--- src/rtl/mem_port_arbiter.sv ---
// mem_port_arbiter: shares one single-ported memory bus between instruction
// fetch (I side) and load/store (D side). One transaction at a time is
// sequenced through IDLE -> DBUS/IBUS -> DONE -> IDLE. Byte enables and
// write-lane replication for stores are generated here.
//
// Handshake: a requester raises I_REQ/DAS and holds it until its one-cycle
// ACK pulse; the arbiter raises M_REQ with stable address/data/enables and
// holds it until the memory answers with M_RDY (data/error valid with M_RDY).
//
// Optional build macro ARB_TIMEOUT_EN: adds an 8-bit wait counter that aborts
// a bus transaction after TIMEOUT_CYC M_REQ cycles without M_RDY, returning
// ERR=1 and data=0. Without it the FSM waits for M_RDY indefinitely.
module mem_port_arbiter #(
    parameter int DBURST_MAX  = 4,
    parameter int TIMEOUT_CYC = 255
) (
    input  logic        CLK,
    input  logic        RES,
    input  logic        I_REQ,
    input  logic [31:0] IADDR,
    output logic [31:0] IDATA,
    output logic        I_ACK,
    output logic        I_ERR,
    input  logic        DAS,
    input  logic        DWR,
    input  logic [31:0] DADDR,
    input  logic [31:0] DATAO,
    input  logic [2:0]  DLEN,
    output logic [31:0] DATAI,
    output logic        D_ACK,
    output logic        BERR,
    output logic        HLT,
    output logic        M_REQ,
    output logic        M_WR,
    output logic [31:0] M_ADDR,
    output logic [31:0] M_WDATA,
    output logic [3:0]  M_BE,
    input  logic [31:0] M_RDATA,
    input  logic        M_RDY,
    input  logic        M_ERR,
    output logic [1:0]  dbg_state_o
);

    typedef enum logic [1:0] {
        ST_IDLE = 2'd0,
        ST_DBUS = 2'd1,
        ST_IBUS = 2'd2,
        ST_DONE = 2'd3
    } state_t;

    localparam logic [3:0] BURST_LIM = 4'(DBURST_MAX);

    // Reject configurations the counters cannot represent.
    if (DBURST_MAX < 1 || DBURST_MAX > 15 || TIMEOUT_CYC < 1 || TIMEOUT_CYC > 255) begin : g_bad_cfg
        $error("mem_port_arbiter: DBURST_MAX must be 1..15 and TIMEOUT_CYC 1..255");
    end

    state_t      state_q, state_d;
    logic [3:0]  bcnt_q, bcnt_d;
    logic        m_req_q, m_req_d;
    logic        m_wr_q, m_wr_d;
    logic [31:0] m_addr_q, m_addr_d;
    logic [31:0] m_wdata_q, m_wdata_d;
    logic [3:0]  m_be_q, m_be_d;
    logic        i_ack_q, i_ack_d;
    logic        d_ack_q, d_ack_d;
    logic        i_err_q, i_err_d;
    logic        berr_q, berr_d;
    logic [31:0] idata_q, idata_d;
    logic [31:0] datai_q, datai_d;

    logic        d_bad;
    logic [3:0]  d_be;
    logic [31:0] d_wdata;
    logic        bus_done;
    logic [31:0] bus_data;
    logic        bus_err;

`ifdef ARB_TIMEOUT_EN
    localparam logic [7:0] TO_LAST = 8'(TIMEOUT_CYC - 1);
    logic [7:0]  wcnt_q, wcnt_d;
`endif

    // Fetches are word aligned by definition; the low address bits carry nothing.
    logic unused_iaddr_bits;
    assign unused_iaddr_bits = ^IADDR[1:0];

    // Decode the data request: alignment check, byte enables, lane replication.
    always_comb begin
        d_bad   = 1'b0;
        d_be    = 4'hF;
        d_wdata = DATAO;
        case (DLEN)
            3'd1: begin
                d_be    = 4'b0001 << DADDR[1:0];
                d_wdata = {4{DATAO[7:0]}};
            end
            3'd2: begin
                d_bad   = DADDR[0];
                d_be    = 4'b0011 << {DADDR[1], 1'b0};
                d_wdata = {2{DATAO[15:0]}};
            end
            3'd4: begin
                d_bad   = |DADDR[1:0];
            end
            default: begin
                d_bad   = 1'b1;
            end
        endcase
        if (!DWR) begin
            d_be = 4'hF;
        end
    end

    // Decide whether the current bus transaction ends this cycle and with what result.
    always_comb begin
`ifdef ARB_TIMEOUT_EN
        bus_done = M_RDY | (wcnt_q == TO_LAST);
        bus_data = M_RDY ? M_RDATA : 32'h0;
        bus_err  = M_RDY ? M_ERR : 1'b1;
`else
        bus_done = M_RDY;
        bus_data = M_RDATA;
        bus_err  = M_ERR;
`endif
    end

    // Next-state logic: arbitration in IDLE, completion in the bus states.
    always_comb begin
        state_d   = state_q;
        bcnt_d    = bcnt_q;
        m_req_d   = m_req_q;
        m_wr_d    = m_wr_q;
        m_addr_d  = m_addr_q;
        m_wdata_d = m_wdata_q;
        m_be_d    = m_be_q;
        i_ack_d   = 1'b0;
        d_ack_d   = 1'b0;
        i_err_d   = i_err_q;
        berr_d    = berr_q;
        idata_d   = idata_q;
        datai_d   = datai_q;
`ifdef ARB_TIMEOUT_EN
        wcnt_d    = wcnt_q;
`endif
        case (state_q)
            ST_IDLE: begin
                if (DAS && !(I_REQ && (bcnt_q == BURST_LIM))) begin
                    // Only D grants made while a fetch is waiting count toward starvation.
                    bcnt_d = I_REQ ? (bcnt_q + 4'd1) : 4'd0;
                    if (d_bad) begin
                        state_d = ST_DONE;
                        d_ack_d = 1'b1;
                        berr_d  = 1'b1;
                    end else begin
                        state_d   = ST_DBUS;
                        m_req_d   = 1'b1;
                        m_wr_d    = DWR;
                        m_addr_d  = {DADDR[31:2], 2'b00};
                        m_be_d    = d_be;
                        m_wdata_d = d_wdata;
`ifdef ARB_TIMEOUT_EN
                        wcnt_d    = 8'd0;
`endif
                    end
                end else if (I_REQ) begin
                    state_d  = ST_IBUS;
                    bcnt_d   = 4'd0;
                    m_req_d  = 1'b1;
                    m_wr_d   = 1'b0;
                    m_addr_d = {IADDR[31:2], 2'b00};
                    m_be_d   = 4'hF;
`ifdef ARB_TIMEOUT_EN
                    wcnt_d   = 8'd0;
`endif
                end else begin
                    bcnt_d = 4'd0;
                end
            end
            ST_DBUS, ST_IBUS: begin
                if (bus_done) begin
                    state_d = ST_DONE;
                    m_req_d = 1'b0;
                    if (state_q == ST_DBUS) begin
                        d_ack_d = 1'b1;
                        datai_d = bus_data;
                        berr_d  = bus_err;
                    end else begin
                        i_ack_d = 1'b1;
                        idata_d = bus_data;
                        i_err_d = bus_err;
                    end
                end else begin
`ifdef ARB_TIMEOUT_EN
                    wcnt_d = wcnt_q + 8'd1;
`endif
                end
            end
            ST_DONE: begin
                state_d = ST_IDLE;
            end
            default: begin
                state_d = ST_IDLE;
            end
        endcase
    end

    // State and datapath registers with synchronous reset.
    always_ff @(posedge CLK) begin
        if (RES) begin
            state_q   <= ST_IDLE;
            bcnt_q    <= 4'd0;
            m_req_q   <= 1'b0;
            m_wr_q    <= 1'b0;
            m_addr_q  <= 32'h0;
            m_wdata_q <= 32'h0;
            m_be_q    <= 4'h0;
            i_ack_q   <= 1'b0;
            d_ack_q   <= 1'b0;
            i_err_q   <= 1'b0;
            berr_q    <= 1'b0;
            idata_q   <= 32'h0;
            datai_q   <= 32'h0;
`ifdef ARB_TIMEOUT_EN
            wcnt_q    <= 8'd0;
`endif
        end else begin
            state_q   <= state_d;
            bcnt_q    <= bcnt_d;
            m_req_q   <= m_req_d;
            m_wr_q    <= m_wr_d;
            m_addr_q  <= m_addr_d;
            m_wdata_q <= m_wdata_d;
            m_be_q    <= m_be_d;
            i_ack_q   <= i_ack_d;
            d_ack_q   <= d_ack_d;
            i_err_q   <= i_err_d;
            berr_q    <= berr_d;
            idata_q   <= idata_d;
            datai_q   <= datai_d;
`ifdef ARB_TIMEOUT_EN
            wcnt_q    <= wcnt_d;
`endif
        end
    end

    assign IDATA       = idata_q;
    assign I_ACK       = i_ack_q;
    assign I_ERR       = i_err_q;
    assign DATAI       = datai_q;
    assign D_ACK       = d_ack_q;
    assign BERR        = berr_q;
    assign M_REQ       = m_req_q;
    assign M_WR        = m_wr_q;
    assign M_ADDR      = m_addr_q;
    assign M_WDATA     = m_wdata_q;
    assign M_BE        = m_be_q;
    assign dbg_state_o = state_q;

    // Stall the core while either side has an unanswered request.
    assign HLT = ~RES & ((I_REQ & ~i_ack_q) | (DAS & ~d_ack_q));

endmodule

--- config.mk ---
export PLATFORM = ihp-sg13g2
export DESIGN_NAME = mem_port_arbiter
export DESIGN_NICKNAME = d
export VERILOG_FILES = /design/src/rtl/mem_port_arbiter.sv
export SDC_FILE = /design/constraint.sdc
export NUM_CORES = 1
export LEC_CHECK = 0
export ABC_AREA = 1
export CELL_PAD_IN_SITES_DETAIL_PLACEMENT = 1
export CELL_PAD_IN_SITES_GLOBAL_PLACEMENT = 1
export CORE_ASPECT_RATIO = 1.5
export CORE_UTILIZATION = 42
export DETAILED_ROUTE_END_ITERATION = 16
export DONT_BUFFER_PORTS = 1
export GPL_TIMING_DRIVEN = 0
export HOLD_SLACK_MARGIN = 0.12
export PLACE_DENSITY_LB_ADDON = 0.1
export SLEW_MARGIN = 15
export SYNTH_ARGS = -nofsm -noshare
export SYNTH_HDL_FRONTEND = slang
export SYNTH_SLANG_ARGS = --single-unit
--- constraint.sdc ---
create_clock -name CLK -period 1.3 [get_ports CLK]
set_input_delay 0.195 -clock CLK [delete_from_list [all_inputs] [get_ports CLK]]
set_output_delay 0.195 -clock CLK [all_outputs]
set_load 0.01 [all_outputs]
## After elaboration in Yosys (flattened, before gate mapping)

Index checks and enable logic that the tools add are counted.

- Flip-flop bits (word level): 144
- Input bits: 138
- Output and inout bits: 141
- Word-level logic and storage cells: 93

- Add/sub/neg operators: 1
- Equality and inequality tests: 14
- Shift operators: 2
- Multiplexer cells: 36
- Bitwise logic cells: 11
- Reductions and logical operators: 16

Operators by type and width:

| kind | count |
|---|---|
| $mux 32 | 3 |
| $pmux 32 s2 | 1 |
| $mux 4 | 6 |
| $mux 1 | 16 |
| $reduce_and 3->1 | 4 |
| $ne 2x2->1 const B | 5 |
| $mux 2 | 4 |
| $pmux 4 s2 | 1 |
| $not 1->1 | 7 |
| $ne 3x3->1 const B | 2 |
| $pmux 1 s2 | 3 |
| $pmux 2 s3 | 1 |
| $reduce_and 5->1 | 1 |
| $add 4x1->4 const B | 1 |
| $eq 2x2->1 const B | 2 |
| $eq 4x3->1 const B | 1 |
| $reduce_and 4->1 | 1 |
| $reduce_bool 2->1 | 2 |
| $reduce_or 2->1 | 2 |
| $shl 1x2->4 const A | 1 |
| $shl 2x2->4 const A | 1 |
| $and 1x1->1 | 3 |
| $eq 3x1->1 const B | 1 |
| $eq 3x2->1 const B | 1 |
| other kinds (9) | 10 |

## Depth between registers and ports, before layout

Gate-level depths: netlist of the first run.

- Depth after elaboration: 6
- Mapped depth: 13
- Mapped depth without buffers: 11

## Worst setup path before layout of the first run

Ideal clock, no wire load.

- Path type: input to register
- From: in DLEN[0]
- To: reg m_addr_q[10] (netlist: M_ADDR[10])
- Library setup time: 118 ps
- Arrival: 973 ps
- Required time: 1,182 ps
- Path slack: 209 ps
- Cell stages on the path: 13
- Buffers on the path: 4
- Cells stage by stage: inv_2 -> nand3_1 -> buf_4 -> nand2_1 -> nand3_1 -> nand2_1 -> nand2_1 -> buf_4 -> nand2_2 -> buf_8 -> buf_8 -> nand2_1 -> nor2b_1

- Word-level cells in the longest chain between the ends: 4
- Elaborated cells between the ends (all ways): 6
- Classes of those cells: 4 x eq/ne; 1 x mux; 1 x reduce/logical

Ends and longest elaborated chain:

| element | RTL line | text |
|---|---|---|
| from (decl) | 28 | `input logic [2:0] DLEN,` |
| $eq 3x3->1, or another cell as far along | 93 | `case (DLEN)` |
| $pmux 1 s3 (*) | 93 |  |
| $ne 2x2->1 (no line) (*) | - |  |
| $reduce_and 3->1 (no line) (*) | - |  |
| to (signal assigned) | 232 | `m_addr_q <= m_addr_d;` |
| to (decl) | 62 | `logic [31:0] m_addr_q, m_addr_d;` |

Every way passes the cells marked *; elsewhere a longest branch is shown, timed or not.
A chain may end at the register's enable or synchronous reset.

## Worst setup path after layout of the first run

- From: reg state_q[1] (netlist: dbg_state_o[1])
- To: reg m_addr_q[19] (netlist: M_ADDR[19])

- Word-level cells in the longest chain between the ends: 2

Ends and longest elaborated chain:

| element | RTL line | text |
|---|---|---|
| from (decl) | 58 | `state_t state_q, state_d;` |
| from (signal assigned) | 228 | `state_q <= state_d;` |
| $logic_not 2->1 | 146 | `case (state_q)` |
| $reduce_and 3->1 (no line) | - |  |

No other way between the ends.

==> results.sh, run 1 <==
export IMPL_status="finished with violations"
export IMPL_violations="negative hold slack, max-fanout violations"
export IMPL_worstMarginPinSlew_ns=0.325
export IMPL_post_place_ws_ns=-0.771
export IMPL_syn_inst=841
export IMPL_drt_total_wl_mm=39.5
export IMPL_dp_hpwl_mm=27.8
export IMPL_p_leak_nw=730
export IMPL_slew_violations=0
export IMPL_min_period_ns=1.27
export IMPL_critical_path_class="reg -> reg"
export IMPL_dr_total_vias=6964
export IMPL_die_h_um=249
export IMPL_worst_r2r_cell_count=12
export IMPL_initial_core_util_pct=42.5
export IMPL_cts_path_max_buffers=3
export IMPL_final_cell_mix="142 x tiehi, 137 x dfrbpq_1, 129 x dlygate4sd3_1"
export IMPL_drive_above_1_share_pct=15.4
export IMPL_drc=0
export IMPL_insertion_delay_ns=0.37
export IMPL_synth_ff_type="dfrbpq_1"
export IMPL_critPathRequiredTime_ns=1.56
export IMPL_peakVddDrop_mv=13.0
export IMPL_yosysWarnings=1
export IMPL_wl_per_cell_um=31.7
export IMPL_setup_violations=0
export IMPL_h_tree_depth=5
export IMPL_cts_root_buf="buf_8"
export IMPL_ys_seq_area_share_pct=54.4
export IMPL_power_density_nw_per_um2=733
export IMPL_first_iter_violations=430
export IMPL_grt_first_pass_wirelength_mm=57.3
export IMPL_num_io_pins=279
export IMPL_place_area_um2=14200
export IMPL_final_common_cell="tiehi"
export IMPL_die_w_um=177
export IMPL_diodes=0
export IMPL_cts_buffers=49
export IMPL_ys_seq_elements=142
export IMPL_worst_setup_path_start_kind="flop"
export IMPL_cts_sinks=142
export IMPL_hold_viol=1
export IMPL_dieArea_um2=44100
export IMPL_syn_area_um2=12800
export IMPL_power_mw=13.8
export IMPL_holdWs_ns=-0.0263
export IMPL_min_delay_path_depth=2
export IMPL_cts_tree="built"
export IMPL_final_nets=1374
export IMPL_fin_area_um2=18800
export IMPL_cp_end_kind="flop"
export IMPL_gp_congestion=0.537
export IMPL_grt_pass1_vias=7308
export IMPL_rsz0062_at_grt="yes"
export IMPL_crit_fanout=8
export IMPL_max_freq_mhz=786
export IMPL_min_delay_path_class="in -> reg"
export IMPL_utilization_pct=62.7
export IMPL_grt_ovfl_total=0
export IMPL_synth_cell_type_count=25
export IMPL_syn2layout_area_growth_pct=47.5
export IMPL_path_clk_slew_ns=0.03
export IMPL_drv_fanout=1
export IMPL_via_per_inst=5.58
export IMPL_grt_usage_pct=11.7
export IMPL_grt_antenna_before_repair=0
export IMPL_nFillCells=1942
export IMPL_ant_nets=0
export IMPL_core_um2=30100
export IMPL_cp_arrival_ns=1.53
export IMPL_relSlewSlack_pct=87.0
export IMPL_port_buffers=0
export IMPL_fin_ws_ns=0.0276
export IMPL_synth_area_per_cell_um2=15.2
export IMPL_grt_max_degree=17
export IMPL_num_rows=56
export IMPL_cap_violations=0
export IMPL_skew_ns=0.0116
export IMPL_min_period_over_period_pct=97.9
export IMPL_first_pass_iters=4
export IMPL_n_tap_cell=0
-- state kept, by name, summed over array words and instances, names as in the netlist --
name         count
I_ERR            1
dbg_state_o      2
M_WDATA         32
BERR             1
bcnt_q           4
M_REQ            1
DATAI           32
IDATA           32
M_ADDR          30
M_WR             1
D_ACK            1
M_BE             4
I_ACK            1
-- kinds of logic (layout without fill, tap and decap cells) --
family          after synthesis  count (layout)  share of synthesized area [%]
compound gates              212             212                           15.2
xor+xnor                      1               1                          0.114
buf+inv                     163             428                           9.37
flops                       142             142                           54.4
other cells                   2             144                          0.114
simple gates                321             321                           20.7
-- cells in the mapped netlist (2+ instances only) --
master / count / area [µm²]
nor3_1: 27 / 245
a22oi_1: 9 / 97.6
nand3b_1: 5 / 63.5
buf_8: 6 / 142
nor3_2: 2 / 32.7
buf_1: 30 / 218
inv_1: 99 / 539
a21oi_1: 121 / 1100
nor2_1: 80 / 581
inv_2: 3 / 21.8
nor2b_1: 74 / 671
nand2_2: 3 / 32.7
o21ai_1: 81 / 735
buf_2: 15 / 136
nand2_1: 88 / 639
buf_4: 9 / 131
dfrbpq_1: 142 / 6960
nand3_1: 40 / 363
-- per-stage QoR --
stage,instances,hold slack [ns],setup TNS [ns]
2_1_floorplan,983,0.281,0
3_3_place_gp,983,0.300,-0.178
3_5_place_dp,1040,0.299,-46.45
4_1_cts,1241,0.107,-0.900
5_1_grt,1248,0.0103,-0.655
6_report,1248,-0.0263,0
-- report_power, final --
part / internal [mW] / switching (mW)
registers: 6.50 / 0.326
clock network: 3.68 / 1.68
logic: 0.834 / 0.802
total: 11.0 / 2.81
-- path summary, 6_finish.rpt --
| check | start | endpoint | slack [ns] |
|---|---|---|---|
| setup / recovery | dbg_state_o[1] | M_ADDR[19] | 0.03 |
| hold / removal | I_REQ | bcnt_q[0] | -0.03 |
| setup reg to reg | dbg_state_o[1] | M_ADDR[19] | 0.03 |
| hold reg to reg | bcnt_q[2] | bcnt_q[2] | 0.32 |
-- per-layer routing --
layer   up-vias  track usage (%)  wire, µm
Metal1     3498                -         -
Metal2     3291             30.1     21600
Metal3      175             17.6     16500
Metal4        0            0.353      1370
Metal5        -                0         0
-- timing repair --
item / 4_1_cts / 5_1_grt
setup endpoints to repair: 127 / 120
hold endpoints to repair: 140 / 7
setup buffers: 12 / 8
gates resized for setup: 78 / 84
pin swaps: 6 / 7
hold buffers: 128 / 2
-- area by class of cell --
type	instances	area, µm²	share of cell area (%)
Inverter	103	586	3.11
Tie cell	144	1050	5.54
Buffer	57	684	3.63
Multi-Input combinational cell	534	4820	25.6
Timing Repair Buffer	205	3170	16.8
Clock buffer	49	1500	7.98
Clock inverter	14	76.2	0.404
Sequential cell	142	6970	37.0
-- critical path, stage by stage (launching register included) --
cell	delay, ns
dfrbpq_2	0.24
inv_4	0.05
nand2_2	0.08
nor3_2	0.11
nand2_2	0.08
buf_8	0.10
buf_1	0.08
nand2_2	0.06
buf_16	0.09
buf_16	0.07
buf_16	0.07
nand2_2	0.04
nor2b_2	0.09
(Power assumes the default switching activity.)
==> run 2: changes to the inputs <==
--- a/config.mk
+++ b/config.mk
@@ -14,7 +14,7 @@
 export DONT_BUFFER_PORTS = 1
 export GPL_TIMING_DRIVEN = 0
 export HOLD_SLACK_MARGIN = 0.12
-export PLACE_DENSITY_LB_ADDON = 0.1
+export PLACE_DENSITY = 0.76
 export SLEW_MARGIN = 15
 export SYNTH_ARGS = -nofsm -noshare
 export SYNTH_HDL_FRONTEND = slang
==> constraint.sdc (replaced) <==
create_clock -name CLK -period 1.4 [get_ports CLK]
set_input_delay 0.21 -clock CLK [delete_from_list [all_inputs] [get_ports CLK]]
set_output_delay 0.21 -clock CLK [all_outputs]
set_load 0.01 [all_outputs]
==> run 2 against run 1 <==
The flow finishes with violations (max-fanout violations). Final area shrank 3.1%. Cell count shrank 0.80%. Sequential share of layout area grew 1.2 points. Critical endpoint is now M_WDATA[30].
==> results.sh, run 2 (synthesized netlist as in run 1, its figures left out) <==
export IMPL_status="finished with violations"
export IMPL_violations="max-fanout violations"
export IMPL_min_delay_path_class="in -> reg"
export IMPL_r2r_end="M_WDATA[30]"
export IMPL_crit_path_frequent_cell="buf_8"
export IMPL_drive_above_1_share_pct=12.1
export IMPL_syn2layout_area_growth_pct=42.9
export IMPL_cts_root_buf="buf_8"
export IMPL_grt_usage_pct=12.2
export IMPL_drv_fanout=1
export IMPL_critical_path_class="reg -> reg"
export IMPL_cts_buffers=49
export IMPL_hold_viol=0
export IMPL_crit_slowest_cell="dfrbpq_2"
export IMPL_initial_core_util_pct=42.5
export IMPL_cp_arrival_ns=1.55
export IMPL_p_switching_mw=2.61
export IMPL_cts_tree="built"
export IMPL_grt_pass1_vias=7227
export IMPL_r2r_slack_ns=0.09
export IMPL_final_cell_mix="142 x tiehi, 137 x dfrbpq_1, 124 x dlygate4sd3_1"
export IMPL_gp_congestion=0.552
export IMPL_relSlewSlack_pct=87.3
export IMPL_grt_first_pass_wirelength_mm=59.2
export IMPL_port_buffers=0
export IMPL_power_frac_clock_pct=39.2
export IMPL_num_rows=56
export IMPL_wl_per_cell_um=32.8
export IMPL_die_h_um=249
export IMPL_p_leak_nw=751
export IMPL_min_period_over_period_pct=93.8
export IMPL_final_nets=1364
export IMPL_worstMarginPinSlew_ns=0.320
export IMPL_cap_violations=0
export IMPL_diodes=0
export IMPL_num_io_pins=279
export IMPL_dr_total_vias=7059
export IMPL_max_freq_mhz=762
export IMPL_max_stage_delay_ns=0.20
export IMPL_path_clk_slew_ns=0.03
export IMPL_setup_violations=0
export IMPL_worst_r2r_cell_count=12
export IMPL_p_seq_share_pct=49.8
export IMPL_cp_end_kind="flop"
export IMPL_drt_total_wl_mm=40.6
export IMPL_grt_max_degree=17
export IMPL_via_per_inst=5.70
export IMPL_n_tap_cell=0
export IMPL_drc=0
export IMPL_internal_power_mw=10.1
export IMPL_cp_endpoint="M_WDATA[30]"
export IMPL_multi_input_area_um2=4710
export IMPL_first_iter_violations=435
export IMPL_dp_cells=1040
export IMPL_swShare_pct=20.5
export IMPL_power_density_nw_per_um2=697
export IMPL_skew_ns=0.00942
export IMPL_first_pass_iters=4
export IMPL_power_mw=12.7
export IMPL_peakVddDrop_mv=8.65
export IMPL_combPwrFrac_pct=10.9
export IMPL_crit_start="bcnt_q[0]"
export IMPL_cts_path_max_buffers=3
export IMPL_stdcell_count=1238
export IMPL_dp_hpwl_mm=28.2
export IMPL_grt_antenna_before_repair=0
export IMPL_worst_setup_path_start_kind="flop"
export IMPL_crit_chain="nor2_2 -> nor2b_2 -> buf_1 -> nor3_2 -> nand2_1 -> buf_8 -> buf_8 -> buf_8 -> buf_4 -> buf_8 -> nor2_1 -> nor3_1"
export IMPL_min_period_ns=1.31
export IMPL_crit_fanout=8
export IMPL_dieArea_um2=44100
export IMPL_critPathRequiredTime_ns=1.64
export IMPL_regArea_um2=6970
export IMPL_regToRegStartpoint="bcnt_q[0]"
export IMPL_die_w_um=177
export IMPL_slew_violations=0
export IMPL_cts_sinks=142
export IMPL_holdWs_ns=0.122
export IMPL_ant_nets=0
export IMPL_h_tree_depth=5
export IMPL_insertion_delay_ns=0.37
export IMPL_final_common_cell="tiehi"
export IMPL_grt_ovfl_total=0
export IMPL_nFillCells=1982
export IMPL_core_um2=30100
==> run 2: how the worst min path moves through the flow <==
| stage | start | to | slack [ns] | depth (start not counted) |
|---|---|---|---|---|
| floorplan | bcnt_q[2] | bcnt_q[2] | 0.28 | 2 |
| global placement | bcnt_q[3] | bcnt_q[3] | 0.30 | 2 |
| detailed placement | bcnt_q[2] | bcnt_q[2] | 0.30 | 2 |
| CTS | IADDR[21] | M_ADDR[21] | 0.12 | 4 |
| global route | IADDR[30] | M_ADDR[30] | 0.12 | 4 |
| finish | IADDR[30] | M_ADDR[30] | 0.12 | 4 |
==> run 2: what timing repair did <==
item                       CTS  global route
setup endpoints to repair  122           115
gates resized for setup     50            38
hold endpoints to repair   141             1
setup buffers                7             7
pin swaps                    4             3
hold buffers               123             1
==> run 2: metrics by stage <==
stage	setup TNS (ns)	worst slack, ns	cell area, µm²	utilization (%)
after detailed placement	-34.38	-0.679	14200	47.3
after global placement	0	0.0702	13800	45.9
after CTS	0	0.000847	18100	60.0
final	0	0.0870	18300	60.7
after floorplan	0	0.294	13800	-
after global routing	-0.000405	-0.000405	18300	60.7
==> run 2: critical path, delay by kind of cell (launching register included) <==
family | cells | cell delay, ns
buffers and inverters | 6 | 0.52
DFF | 1 | 0.20
and+or+nand+nor | 6 | 0.46
==> run 2: per-layer routing <==
layer,GRT usage (%),vias to the layer above,routed length [µm]
Metal2,32.6,3427,22600
Metal3,17.2,164,16700
Metal4,0.665,2,1330
Metal5,0,-,3
Metal1,-,3466,-
==> run 2: layout make-up <==
type                    instances  share of cell area (%)
tie cells                     144                    5.72
repair buffers                194                    15.2
clock buffers                  49                    8.24
flip-flops and latches        142                    38.1
clock inverters                14                   0.417
plain buffers                  58                    3.37
inverters                     103                    3.17
multi-input cells             534                    25.8
==> run 2: power groups by stage <==
stage	registers, mW	logic [mW]	clock network [mW]
2_1_floorplan	6.26	0.736	0
3_3_place_gp	6.39	0.911	0
3_5_place_dp	6.39	0.998	0
4_1_cts	6.35	1.30	5.01
5_1_grt	6.38	1.53	5.22
6_report	6.34	1.39	4.99
